**src/rtl/rv32i_mc_ctrl_pkg.sv**
```systemverilog
// rtl/rv32i_mc_ctrl_pkg.sv - encodings shared by the rv32i multi-cycle controller
package rv32i_mc_ctrl_pkg;

  // ALU operation codes driven on ALUOp
  localparam logic [4:0] aluop_nop  = 5'd0;
  localparam logic [4:0] aluop_lui  = 5'd1;
  localparam logic [4:0] aluop_auipc = 5'd2;
  localparam logic [4:0] aluop_add  = 5'd3;
  localparam logic [4:0] aluop_sub  = 5'd4;
  localparam logic [4:0] aluop_bne  = 5'd5;
  localparam logic [4:0] aluop_blt  = 5'd6;
  localparam logic [4:0] aluop_bge  = 5'd7;
  localparam logic [4:0] aluop_bltu = 5'd8;
  localparam logic [4:0] aluop_bgeu = 5'd9;
  localparam logic [4:0] aluop_slt  = 5'd10;
  localparam logic [4:0] aluop_sltu = 5'd11;
  localparam logic [4:0] aluop_xor  = 5'd12;
  localparam logic [4:0] aluop_or   = 5'd13;
  localparam logic [4:0] aluop_and  = 5'd14;
  localparam logic [4:0] aluop_sll  = 5'd15;
  localparam logic [4:0] aluop_srl  = 5'd16;
  localparam logic [4:0] aluop_sra  = 5'd17;

  // immediate formats driven on EXTOp
  localparam logic [2:0] extop_i = 3'd0;
  localparam logic [2:0] extop_s = 3'd1;
  localparam logic [2:0] extop_b = 3'd2;
  localparam logic [2:0] extop_u = 3'd3;
  localparam logic [2:0] extop_j = 3'd4;

  // write-back source
  localparam logic [1:0] wdsel_alu = 2'd0;
  localparam logic [1:0] wdsel_mem = 2'd1;
  localparam logic [1:0] wdsel_pc4 = 2'd2;

  // next-PC source
  localparam logic [1:0] pcsrc_pc4  = 2'd0;
  localparam logic [1:0] pcsrc_imm  = 2'd1;
  localparam logic [1:0] pcsrc_jalr = 2'd2;

  // RV32I major opcodes
  localparam logic [6:0] opc_op     = 7'b0110011;
  localparam logic [6:0] opc_opimm  = 7'b0010011;
  localparam logic [6:0] opc_load   = 7'b0000011;
  localparam logic [6:0] opc_store  = 7'b0100011;
  localparam logic [6:0] opc_branch = 7'b1100011;
  localparam logic [6:0] opc_jal    = 7'b1101111;
  localparam logic [6:0] opc_jalr   = 7'b1100111;
  localparam logic [6:0] opc_lui    = 7'b0110111;
  localparam logic [6:0] opc_auipc  = 7'b0010111;

  typedef enum logic [2:0] {
    s_fetch, s_decode, s_exec, s_mem, s_wb, s_trap
  } state_t;

  typedef enum logic [3:0] {
    cls_alu, cls_lui, cls_auipc, cls_jal, cls_jalr,
    cls_load, cls_store, cls_branch, cls_ill
  } iclass_t;

  // register/immediate ALU op from funct3; alt selects sub/sra
  function automatic logic [4:0] alu_fn(input logic [2:0] funct3, input logic alt);
    case (funct3)
      3'd0:    alu_fn = alt ? aluop_sub : aluop_add;
      3'd1:    alu_fn = aluop_sll;
      3'd2:    alu_fn = aluop_slt;
      3'd3:    alu_fn = aluop_sltu;
      3'd4:    alu_fn = aluop_xor;
      3'd5:    alu_fn = alt ? aluop_sra : aluop_srl;
      3'd6:    alu_fn = aluop_or;
      default: alu_fn = aluop_and;
    endcase
  endfunction

  // classes that produce a register-file result in WB
  function automatic logic rd_writes(input logic [3:0] cls);
    case (cls)
      cls_alu, cls_lui, cls_auipc, cls_jal, cls_jalr, cls_load: rd_writes = 1'b1;
      default: rd_writes = 1'b0;
    endcase
  endfunction

endpackage

```
**src/rtl/rv32i_dec.sv**
```systemverilog
// rtl/rv32i_dec.sv - combinational opcode/funct decoder for the rv32i controller
module rv32i_dec
  import rv32i_mc_ctrl_pkg::*;
(
  input  logic [6:0] opcode,
  input  logic [2:0] funct3,
  input  logic       funct7b5,
  output logic [4:0] aluop,
  output logic       asel,
  output logic       bsel,
  output logic [2:0] extop,
  output logic [3:0] iclass,
  output logic       illegal
);

  // map the instruction to its ALU controls and execution class
  always_comb begin
    aluop   = aluop_nop;
    asel    = 1'b0;
    bsel    = 1'b0;
    extop   = extop_i;
    iclass  = cls_ill;
    illegal = 1'b0;
    case (opcode)
      opc_op: begin
        iclass = cls_alu;
        aluop  = alu_fn(funct3, funct7b5);
      end
      opc_opimm: begin
        // funct7[5] only distinguishes srai from srli; addi never subtracts
        iclass = cls_alu;
        bsel   = 1'b1;
        aluop  = alu_fn(funct3, funct7b5 && (funct3 == 3'd5));
      end
      opc_lui: begin
        iclass = cls_lui;
        aluop  = aluop_lui;
        bsel   = 1'b1;
        extop  = extop_u;
      end
      opc_auipc: begin
        iclass = cls_auipc;
        aluop  = aluop_add;
        asel   = 1'b1;
        bsel   = 1'b1;
        extop  = extop_u;
      end
      opc_jal: begin
        iclass = cls_jal;
        extop  = extop_j;
      end
      opc_jalr: begin
        iclass = cls_jalr;
        aluop  = aluop_add;
        bsel   = 1'b1;
      end
      opc_load: begin
        iclass = cls_load;
        aluop  = aluop_add;
        bsel   = 1'b1;
      end
      opc_store: begin
        iclass = cls_store;
        aluop  = aluop_add;
        bsel   = 1'b1;
        extop  = extop_s;
      end
      opc_branch: begin
        iclass = cls_branch;
        extop  = extop_b;
        aluop  = funct3[2] ? (funct3[1] ? aluop_sltu : aluop_slt) : aluop_sub;
      end
      default: illegal = 1'b1;
    endcase
  end

endmodule

```
**src/rtl/rv32i_mc_ctrl.sv**
```systemverilog
// rtl/rv32i_mc_ctrl.sv - multi-cycle RV32I control FSM with instruction register
module rv32i_mc_ctrl
  import rv32i_mc_ctrl_pkg::*;
#(
  parameter logic [31:0] RESET_IR        = 32'h00000013,
  parameter bit          TRAP_ON_ILLEGAL = 1'b1
) (
  input  logic        clk,
  input  logic        rst,
  input  logic [31:0] instr,
  input  logic        instr_valid,
  output logic        instr_ready,
  output logic [31:0] ir,
  input  logic        Zero,
  input  logic        mem_ready,
  output logic [4:0]  ALUOp,
  output logic        ASel,
  output logic        BSel,
  output logic [2:0]  EXTOp,
  output logic        RegWrite,
  output logic [1:0]  WDSel,
  output logic        MemRead,
  output logic        MemWrite,
  output logic        PCWrite,
  output logic [1:0]  PCSrc,
  output logic        illegal
);

  state_t     state, state_nxt;
  logic [4:0] dec_aluop;
  logic       dec_asel, dec_bsel, dec_illegal;
  logic [2:0] dec_extop;
  logic [3:0] dec_class;
  logic       taken;
  logic       rdy, rw, mr, mw, pcw;

  rv32i_dec u_dec (
    .opcode   (ir[6:0]),
    .funct3   (ir[14:12]),
    .funct7b5 (ir[30]),
    .aluop    (dec_aluop),
    .asel     (dec_asel),
    .bsel     (dec_bsel),
    .extop    (dec_extop),
    .iclass   (dec_class),
    .illegal  (dec_illegal)
  );

  // beq/bge/bgeu take on Zero, bne/blt/bltu on !Zero
  assign taken = Zero ^ (ir[12] ^ ir[14]);

  // state, instruction register and sticky illegal flag
  always_ff @(posedge clk) begin
    if (rst) begin
      state   <= s_fetch;
      ir      <= RESET_IR;
      illegal <= 1'b0;
    end else begin
      state <= state_nxt;
      if (state == s_fetch && instr_valid) ir <= instr;
      if (state != s_trap && state_nxt == s_trap) illegal <= 1'b1;
    end
  end

  // next state and datapath controls; Zero and mem_ready reach outputs only
  // where a branch or store must complete in the same cycle
  always_comb begin
    state_nxt = state;
    rdy       = 1'b0;
    ALUOp     = aluop_nop;
    ASel      = 1'b0;
    BSel      = 1'b0;
    EXTOp     = extop_i;
    rw        = 1'b0;
    WDSel     = wdsel_alu;
    mr        = 1'b0;
    mw        = 1'b0;
    pcw       = 1'b0;
    PCSrc     = pcsrc_pc4;
    if (state == s_exec || state == s_mem || state == s_wb) begin
      ALUOp = dec_aluop;
      ASel  = dec_asel;
      BSel  = dec_bsel;
      EXTOp = dec_extop;
    end
    case (state)
      s_fetch: begin
        rdy = 1'b1;
        if (instr_valid) state_nxt = s_decode;
      end
      s_decode: begin
        if (dec_illegal) state_nxt = TRAP_ON_ILLEGAL ? s_trap : s_wb;
        else             state_nxt = s_exec;
      end
      s_exec: begin
        case (dec_class)
          cls_load, cls_store: state_nxt = s_mem;
          cls_branch: begin
            pcw       = 1'b1;
            PCSrc     = taken ? pcsrc_imm : pcsrc_pc4;
            state_nxt = s_fetch;
          end
          default: state_nxt = s_wb;
        endcase
      end
      s_mem: begin
        if (dec_class == cls_store) begin
          mw  = 1'b1;
          pcw = mem_ready;
          if (mem_ready) state_nxt = s_fetch;
        end else begin
          mr = 1'b1;
          if (mem_ready) state_nxt = s_wb;
        end
      end
      s_wb: begin
        rw  = rd_writes(dec_class) && (ir[11:7] != 5'd0);
        pcw = 1'b1;
        case (dec_class)
          cls_load: WDSel = wdsel_mem;
          cls_jal:  begin WDSel = wdsel_pc4; PCSrc = pcsrc_imm;  end
          cls_jalr: begin WDSel = wdsel_pc4; PCSrc = pcsrc_jalr; end
          default:  WDSel = wdsel_alu;
        endcase
        state_nxt = s_fetch;
      end
      s_trap:  state_nxt = s_trap;
      default: state_nxt = s_fetch;
    endcase
  end

  // reset suppresses every strobe in the same cycle so nothing half-completes
  assign instr_ready = rdy & ~rst;
  assign RegWrite    = rw  & ~rst;
  assign MemRead     = mr  & ~rst;
  assign MemWrite    = mw  & ~rst;
  assign PCWrite     = pcw & ~rst;

endmodule

```
**config.mk**
```make
export PLATFORM = ihp-sg13g2
export DESIGN_NAME = rv32i_mc_ctrl
export DESIGN_NICKNAME = d
export VERILOG_FILES = /design/src/rtl/rv32i_mc_ctrl_pkg.sv /design/src/rtl/rv32i_dec.sv /design/src/rtl/rv32i_mc_ctrl.sv
export SDC_FILE = /design/constraint.sdc
export NUM_CORES = 1
export LEC_CHECK = 0
export ABC_AREA = 0
export BUFFER_PORTS_ARGS = -buffer_cell sg13g2_buf_2
export CORE_ASPECT_RATIO = 0.8
export CORE_MARGIN = 20
export CORE_UTILIZATION = 45
export CTS_CLUSTER_SIZE = 7
export DETAILED_ROUTE_END_ITERATION = 8
export PLACE_DENSITY = 0.74
export SKIP_CTS_REPAIR_TIMING = 1
export SLEW_MARGIN = 10
export SYNTH_ARGS = -nofsm -noshare
export SYNTH_HDL_FRONTEND = slang
export SYNTH_SLANG_ARGS = --single-unit
export TNS_END_PERCENT = 50
```
**constraint.sdc**
```tcl
create_clock -name clk -period 3.15 [get_ports clk]
set_input_delay 0.4725 -clock clk [delete_from_list [all_inputs] [get_ports clk]]
set_output_delay 0.4725 -clock clk [all_outputs]
set_load 0.005 [all_outputs]
```
==> results of run 1 <==
-- cells in the final DEF (no fill, tap or decap), types with 2 or more instances in the layout --
cell / instances
o21ai_1: 13
nor2b_1: 5
buf_2: 88
nor4_1: 2
a21oi_1: 53
a22oi_1: 2
or4_1: 2
nor2_1: 14
nand2_1: 68
or3_1: 2
nor3_1: 7
nor3_2: 3
and2_1: 4
or2_1: 5
nand3_1: 7
inv_1: 15
dfrbpq_1: 36
mux2_1: 2
tiehi: 36
buf_1: 20
nand3b_1: 3
nand2b_1: 7
buf_4: 9
-- stage by stage --
stage          utilization  setup slack, ps
6_report             0.614             1260
5_1_grt              0.614             1090
4_1_cts              0.614             1260
3_5_place_dp         0.596             1430
3_3_place_gp         0.596             1490
2_1_floorplan            -             1770
-- layer usage --
metal   global-route usage  wire [um]  vias up
Metal1                   -          -     1186
Metal4                   0        134        0
Metal5                   0          0        -
Metal2               0.182       5100      960
Metal3               0.117       4030       26
-- area by class of cell --
| type | count | share of cell area |
|---|---|---|
| Timing Repair Buffer | 108 | 0.187 |
| Clock inverter | 4 | 0.00433 |
| Multi-Input combinational cell | 207 | 0.367 |
| Inverter | 12 | 0.0133 |
| Sequential cell | 36 | 0.350 |
| Tie cell | 36 | 0.0519 |
| Clock buffer | 9 | 0.0260 |
-- power by group through the flow --
stage	Combinational [W]	Clock, W	Sequential [W]
6_report	0.000335	0.000218	0.000742
5_1_grt	0.000376	0.000244	0.000748
4_1_cts	0.000338	0.000224	0.000742
3_5_place_dp	0.000336	0	0.000750
3_3_place_gp	0.000333	0	0.000748
2_1_floorplan	0.000221	0	0.000739
-- how the worst max path moves through the flow --
stage | from | end | slack, ps | cells after the start
final | ir[3] | ALUOp[2] | 1260 | 6
after global routing | ir[2] | ALUOp[1] | 1090 | 8
after CTS | ir[3] | ALUOp[2] | 1260 | 6
after detailed placement | rst | PCWrite | 1430 | 7
after global placement | rst | PCWrite | 1490 | 7
after floorplan | ir[3] | PCWrite | 1770 | 5
-- cells by family (layout without fill, tap and decap cells) --
group | after synthesis | count (layout) | synth area share
AOI/OAI and AO/OA | 69 | 69 | 0.164
other | 1 | 36 | 0.00188
and+or+nand+nor | 134 | 134 | 0.298
xor gates and xnor gates | 2 | 2 | 0.00753
DFF | 36 | 36 | 0.458
buffers and inverters | 31 | 133 | 0.0617
muxes | 2 | 2 | 0.00942
-- flip-flops by register name (all words and copies together) (netlist names) --
signal   count
ir          32
state        3
illegal      1
-- critical path: stages (launching register included) --
cell      delay (ps)
dfrbpq_1         230
nand3b_1         310
nor3_2           240
a21oi_1          120
o21ai_1          100
and2_1           110
buf_2             80
==> results_dict.tcl, run 1 <==
set metrics [dict create \
    whs_path_depth 2 \
    dieArea_mm2 0.0176 \
    grt_max_degree 9 \
    drtIter0Drc 89 \
    die_x_um 143 \
    vias 2172 \
    reg2reg_to "ir[22]" \
    io_buffers 88 \
    setup_tns_ps 0 \
    syn_area_mm2 0.00385 \
    r2r_setup_slack_ps 1830 \
    finalCritPeriodShare 0.601 \
    numCtsBuffers 9 \
    drv_cap 0 \
    grt_pass1_vias 2244 \
    fillers 465 \
    slew_headroom 0.877 \
    slew_viol_final 0 \
    hold_path.class "reg2reg" \
    sequentialPowerShare 0.573 \
    initial_core_util 0.470 \
    drv_fanout 0 \
    power_frac_clock 0.168 \
    layout-drive-gt1-share 0.250 \
    arrival_ps 1420 \
    htree_levels 3 \
    core-area_mm2 0.00819 \
    whs_endpoint "illegal" \
    wl_per_cell_um 22.5 \
    synth.most_common_cell "nand2_1" \
    grt_overflow 0 \
    dp.cells 399 \
    taps 0 \
    place_area_mm2 0.00488 \
    pwr-share-comb 0.259 \
    fin_crit_ps 1890 \
    track_usage 0.0730 \
    insertion_delay_ps 220 \
    fin_nets 447 \
    netSwitchingFraction 0.263 \
    crit_path_end_kind "output pin" \
    worst_pin_slew_ps 307 \
    syn_inst 275 \
    firstDrtPassIters 4 \
    power_density_mw_per_mm2 257 \
    clock-root-buffer "buf_4" \
    drt-total-wl_um 9260 \
    ant_nets 0 \
    status "completed" \
    routed_via_density 5.27 \
    synth_warnings 1 \
    stdcell_count 412 \
    clk_pin_slew_ps 40 \
    yosys.area.top_type_share 0.458 \
    hold_violations 0 \
    io_pins 89 \
    critical_path_class "reg2out" \
    seq_area_mm2 0.00176 \
    clk_path_buf_depth 2 \
    avgSynthCellArea_um2 14.0 \
    synth_common_cells "68 x nand2_1, 53 x a21oi_1, 36 x dfrbpq_1" \
    antennaDiodeCount 0 \
    peakVddDrop_uv 2750 \
    fp-row-count 21 \
    p_switching_w 0.000340 \
    areaGrowthSynthToFinish_pct 30.6 \
    power.leakage_nw 216 \
    synth-seq-cells 36 \
    drc 0 \
    r2r_start "state[1]" \
    finalSetupViolations 0 \
    internal-power_w 0.000954 \
    design_area_mm2 0.00503 \
    min_from "illegal" \
    dp_hpwl_um 7660 \
    die_h_um 123 \
    yosys-top-cells-area "dfrbpq_1 46%, nand2_1 13%, a21oi_1 12%, o21ai_1 3.1%, nor2_1 2.6%" \
    path_max_fanout 6 \
    timing.fmax_ghz 0.528 \
    antenna_found_initial 0 \
    synth-main-ff-cell "dfrbpq_1" \
    multi_input_area_mm2 0.00185 \
    clkSinkCount 36 \
    required_ps 2680 \
    clock_skew_ps 3.66 \
    grt_pass1_wl_um 14300 \
    reg2reg_depth 7 \
    yosys.area.top_type "dfrbpq_1" \
    grt_setup_unrepaired "no" \
    power.total_w 0.00129 \
    cts_tree "done" \
    place.gp.congestion 0.529 \
    hold_ws_ps 297 \
    ys_seq_area_frac 0.458 \
    synth_cell_type_count 33 \
    critPathLaunchType "flop" \
]
Power figures use the tool's default switching activity.
==> run 2, diff against run 1 <==
- PLACE_DENSITY: 0.74 -> 0.77
- clock period: 3.15 -> 1.6 ns (I/O delays scaled with it)
==> run 2 against run 1 <==
  * Sequential power is 97% higher
  * Design area rose by 2.3%
  * Via count rose by 4.7%
  * Critical path depth is 1 higher
  * Clock skew is essentially flat
  * Largest power group unchanged
  * Critical path type unchanged
==> results_dict.tcl, run 2 (synthesis gave the netlist of run 1 again) <==
set metrics [dict create \
    firstDrtPassIters 4 \
    status "completed" \
    dieArea_mm2 0.0176 \
    drc 0 \
    timing.fmax_ghz 0.646 \
    finalSetupViolations 0 \
    power_density_mw_per_mm2 502 \
    clk_path_buf_depth 2 \
    numCtsBuffers 9 \
    vias 2273 \
    routed_via_density 5.37 \
    required_ps 1360 \
    grt_max_degree 9 \
    design_area_mm2 0.00515 \
    clk_pin_slew_ps 40 \
    clock_skew_ps 4.05 \
    taps 0 \
    peakVddDrop_uv 5770 \
    insertion_delay_ps 220 \
    wl_per_cell_um 22.9 \
    utilization 0.628 \
    drt-total-wl_um 9680 \
    critPathLaunchType "flop" \
    place.gp.congestion 0.543 \
    io_pins 89 \
    dp_hpwl_um 7930 \
    track_usage 0.0763 \
    fin_crit_ps 1550 \
    finalCritPeriodShare 0.968 \
    die_x_um 143 \
    final_cell_mix "91 x buf_2, 68 x nand2_1, 53 x a21oi_1, 36 x tiehi, 35 x dfrbpq_1" \
    cts_tree "done" \
    io_buffers 88 \
    path_max_fanout 8 \
    fillers 459 \
    worst_pin_slew_ps 210 \
    drv_cap 0 \
    slew_viol_final 0 \
    fin_nets 458 \
    grt_pass1_vias 2243 \
    critical_path_class "reg2out" \
    grt_pass1_wl_um 14900 \
    place_area_mm2 0.00494 \
    grt_overflow 0 \
    antennaDiodeCount 0 \
    hold_violations 0 \
    layout_commonest_cell "buf_2" \
    clkSinkCount 36 \
    ant_nets 0 \
    hold_path.class "in2reg" \
    areaGrowthSynthToFinish_pct 33.6 \
    drv_fanout 0 \
    core-area_mm2 0.00819 \
    largest_reg_flops 32 \
    initial_core_util 0.470 \
    htree_levels 3 \
    die_h_um 123 \
    crit_path_end_kind "output pin" \
    drtIter0Drc 147 \
    metal4WireLength_um 312 \
    reg.largest.list "ir x32, state x3, illegal x1" \
    arrival_ps 1310 \
    top_register "ir" \
    antenna_found_initial 0 \
    slew_headroom 0.916 \
    wl_metal2_um 5270 \
    fp-row-count 21 \
    power.leakage_nw 213 \
    route.metal3.wl_um 4090 \
    layout-drive-gt1-share 0.262 \
    clock-root-buffer "buf_4" \
]
[run 2: per-layer routing]
metal | vias up | part of all wire | GRT usage
Metal4 | 2 | 0.032 | 0
Metal2 | 994 | 0.54 | 0.200
Metal1 | 1205 | - | -
Metal5 | - | 0.00052 | 0
Metal3 | 72 | 0.42 | 0.114
[run 2: metrics by stage]
| step | TNS (ps) | setup slack (ps) | power, W | hold slack [ps] | cells |
|---|---|---|---|---|---|
| floorplan | 0 | 456 | 0.00189 | 278 | 310 |
| global placement | 0 | 304 | 0.00214 | 285 | 407 |
| detailed placement | 0 | 251 | 0.00216 | 287 | 407 |
| CTS | -12.0 | -12.0 | 0.00259 | 168 | 420 |
| global route | -33.2 | -33.2 | 0.00273 | 159 | 423 |
| finish | 0 | 51.3 | 0.00258 | 181 | 423 |
[run 2: final timing paths]
path / from / to / slack, ps / cells after the start
hold reg to reg: illegal / illegal / 300 / 2
hold / removal: instr[21] / ir[21] / 180 / 3
setup / recovery: ir[2] / PCWrite / 50 / 7
setup reg to reg: state[1] / ir[28] / 320 / 7
[run 2: worst max-delay path, stage by stage (launching register included)]
cell and delay (ps):
dfrbpq_1 220, buf_2 140, buf_1 100, nor3_2 150, nand3_1 160, a21oi_1 130, a21o_1 100, buf_2 80
[run 2: report_power, final]
| group | switching, W | internal, W |
|---|---|---|
| Clock | 0.000215 | 0.000213 |
| Combinational | 0.000390 | 0.000304 |
| Sequential | 0.0000767 | 0.00139 |
| Total | 0.000681 | 0.00190 |
[run 2: layout make-up]
cell class | count | area (um2) | share of cell area
inverters | 12 | 67.1 | 0.0130
repair buffers | 119 | 1040 | 0.203
clock inverters | 4 | 21.8 | 0.00423
flip-flops and latches | 36 | 1770 | 0.343
clock buffers | 9 | 131 | 0.0254
tie cells | 36 | 261 | 0.0508
multi-input cells | 207 | 1860 | 0.361
==> run 3, diff against run 2 <==
- ABC_AREA: 0 -> 1
- PLACE_DENSITY: 0.77 -> 0.78
- clock period: 1.6 -> 1.4 ns (I/O delays scaled with it)
==> run 3 against run 2 <==
  * The run now ends with negative setup slack unresolved
  * Design area grew 0.42%
  * Cell count increased by 0.24%
  * Synthesized area decreased by 5.2%
  * Clock skew up 0.57 ps
  * Combinational power increased by 30%
  * Highest routed layer is now Metal4
  * Global-route usage shrank 0.44 points
  * Non-clock buffer count up 6
  * Sequential share of layout area rose by 0.10 points
  * First-iteration DRC count shrank 28%
  * Sequential power up 21%
==> results_dict.tcl, run 3 <==
set metrics [dict create \
    path_cells "nor2_1, inv_1, nor3_2, buf_1, nor2_2, nand2_1, nor2_2, a21oi_2, buf_2" \
    synth-seq-cells 36 \
    taps 0 \
    clkSinkCount 36 \
    grt_overflow 0 \
    drv_cap 0 \
    crit_path_end_kind "output pin" \
    power_frac_clock 0.152 \
    fin_nets 459 \
    initial_core_util 0.482 \
    synth_common_cells "44 x inv_1, 43 x a21oi_1, 36 x dfrbpq_1, 36 x o21ai_1, 22 x nor2_1" \
    drt-total-wl_um 9270 \
    clock-root-buffer "buf_4" \
    min_from "instr[14]" \
    syn_inst 263 \
    avgSynthCellArea_um2 13.9 \
    final_cell_mix "92 x buf_2, 48 x inv_1, 40 x a21oi_1, 36 x o21ai_1, 36 x tiehi" \
    clk_pin_slew_ps 40 \
    status "finished, violations left" \
    worst_pin_slew_ps 268 \
    route.metal3.wl_um 4370 \
    hold_violations 0 \
    multi_input_area_mm2 0.00159 \
    synth.most_common_cell "inv_1" \
    yosys.area.top_type_share 0.483 \
    die_x_um 141 \
    cts_tree "done" \
    antenna_found_initial 0 \
    violations "negative setup slack" \
    die_h_um 121 \
    dp.cells 391 \
    internal-power_w 0.00228 \
    wl_metal2_um 4720 \
    dieArea_mm2 0.0170 \
    antennaDiodeCount 0 \
    io_buffers 88 \
    vias 2163 \
    synth-main-ff-cell "dfrbpq_1" \
    synth_cell_type_count 29 \
    required_ps 1190 \
    firstDrtPassIters 4 \
    drtIter0Drc 106 \
    yosys-top-cells-area "dfrbpq_1 48%, a21oi_1 11%, o21ai_1 8.9%, inv_1 6.6%, nor2_1 4.4%" \
    setup_tns_ps -2.57 \
    dp_hpwl_um 7510 \
    layout_commonest_cell "buf_2" \
    sequentialPowerShare 0.562 \
    fp-row-count 20 \
    hold_path.class "in2reg" \
    netSwitchingFraction 0.275 \
    slew_headroom 0.893 \
    arrival_ps 1190 \
    r2r_start "state[1]" \
    seq_area_mm2 0.00178 \
    whs_path_depth 3 \
    fillers 425 \
    finalSetupViolations 1 \
    whs_endpoint "ir[14]" \
    reg2reg_to "ir[4]" \
    p_switching_w 0.000866 \
    reg.largest.list "ir x32, state x3, illegal x1" \
    grt_pass1_vias 2177 \
    core-area_mm2 0.00758 \
    crit_path_max_incr_delay_ps 220 \
    critPathLaunchType "flop" \
    drc 0 \
    power.total_w 0.00315 \
    grt_max_degree 9 \
    power.leakage_nw 174 \
    timing.fmax_ghz 0.713 \
    drv_fanout 0 \
    ant_nets 0 \
    ys_seq_area_frac 0.483 \
    clk_path_buf_depth 2 \
    io_pins 89 \
    path_max_fanout 6 \
    stdcell_count 424 \
    slew_viol_final 0 \
    layout-drive-gt1-share 0.349 \
    clock_skew_ps 4.62 \
    design_area_mm2 0.00517 \
    syn_area_mm2 0.00365 \
    metal4WireLength_um 182 \
    fin_crit_ps 1400 \
    track_usage 0.0719 \
    insertion_delay_ps 220 \
    reg2reg_depth 5 \
    pwr-share-comb 0.285 \
    routed_via_density 5.10 \
    numCtsBuffers 9 \
    largest_reg_flops 32 \
    yosys.area.top_type "dfrbpq_1" \
    cp_slowest_cell "dfrbpq_2" \
    place_area_mm2 0.00478 \
    path_common_cell "nor2_2" \
    finalCritPeriodShare 1.00 \
    peakVddDrop_uv 7270 \
    top_register "ir" \
    setup_ws_ps -2.57 \
    power_density_mw_per_mm2 609 \
    grt_pass1_wl_um 13400 \
    wl_per_cell_um 21.9 \
    htree_levels 3 \
    synth_warnings 1 \
    areaGrowthSynthToFinish_pct 41.5 \
    critical_path_class "reg2out" \
    grt_setup_unrepaired "yes" \
    place.gp.congestion 0.579 \
    r2r_setup_slack_ps 180 \
]
## run 3: cell types whose count changed after synthesis, sizes merged, moves of 3 or more
cell	previous run	this run
nand2	68	24
inv	12	47
o21ai	13	36
nor2	14	23
a21oi	53	45
buf	19	12
or2	6	0
nand2b	7	2
nand3	7	12
nand3b	3	0
## run 3: worst max path at each step
stage               cells past startpoint       end   from
detailed placement                      6  RegWrite  ir[3]
global placement                        6  RegWrite  ir[3]
global route                            8  ALUOp[2]  ir[0]
CTS                                     6  RegWrite  ir[3]
floorplan                               6   PCWrite  ir[3]
finish                                  9  ALUOp[1]  ir[6]
## run 3: logic make-up after synthesis
logic type / count (synthesis) / synth area share
buffers and inverters: 59 / 0.100
other: 1 / 0.00199
AOI/OAI and AO/OA: 84 / 0.214
and+or+nand+nor: 81 / 0.193
DFF: 36 / 0.483
xor gates and xnor gates: 2 / 0.00794
## run 3: critical path: cells and delay by family (launching register included)
family,cells,cell delay (ps)
flip-flops,1,220
AND/OR/NAND/NOR,5,390
buffers and inverters,3,300
AO/OA/AOI/OAI,1,60
## run 3: metrics by stage
step           utilization  setup slack (ps)  hold WS, ps
6_report             0.682             -2.57          191
5_1_grt              0.682             -88.1          177
4_1_cts              0.650              -132          182
3_5_place_dp         0.630               119          280
3_3_place_gp         0.630               147          276
2_1_floorplan            -               397          273
## run 3: area by class of cell
cell class / instances / share of cell area
Clock buffer: 9 / 0.0253
Clock inverter: 4 / 0.00421
Inverter: 47 / 0.0519
Multi-Input combinational cell: 167 / 0.308
Sequential cell: 36 / 0.344
Tie cell: 36 / 0.0505
Timing Repair Buffer: 125 / 0.216
## run 3: power groups by stage
stage               sequential (W)  combinational (W)  clock [W]
floorplan                  0.00175           0.000442          0
global placement           0.00177           0.000774          0
detailed placement         0.00178           0.000791          0
CTS                        0.00176           0.000793   0.000492
global route               0.00179            0.00100   0.000531
finish                     0.00177           0.000899   0.000480
## run 3: per-layer routing
layer | GRT usage | part of all wire | vias to the layer above
Metal1 | - | - | 1176
Metal2 | 0.168 | 0.51 | 951
Metal3 | 0.125 | 0.47 | 36
Metal4 | 0 | 0.020 | 0
Metal5 | 0 | 0 | -
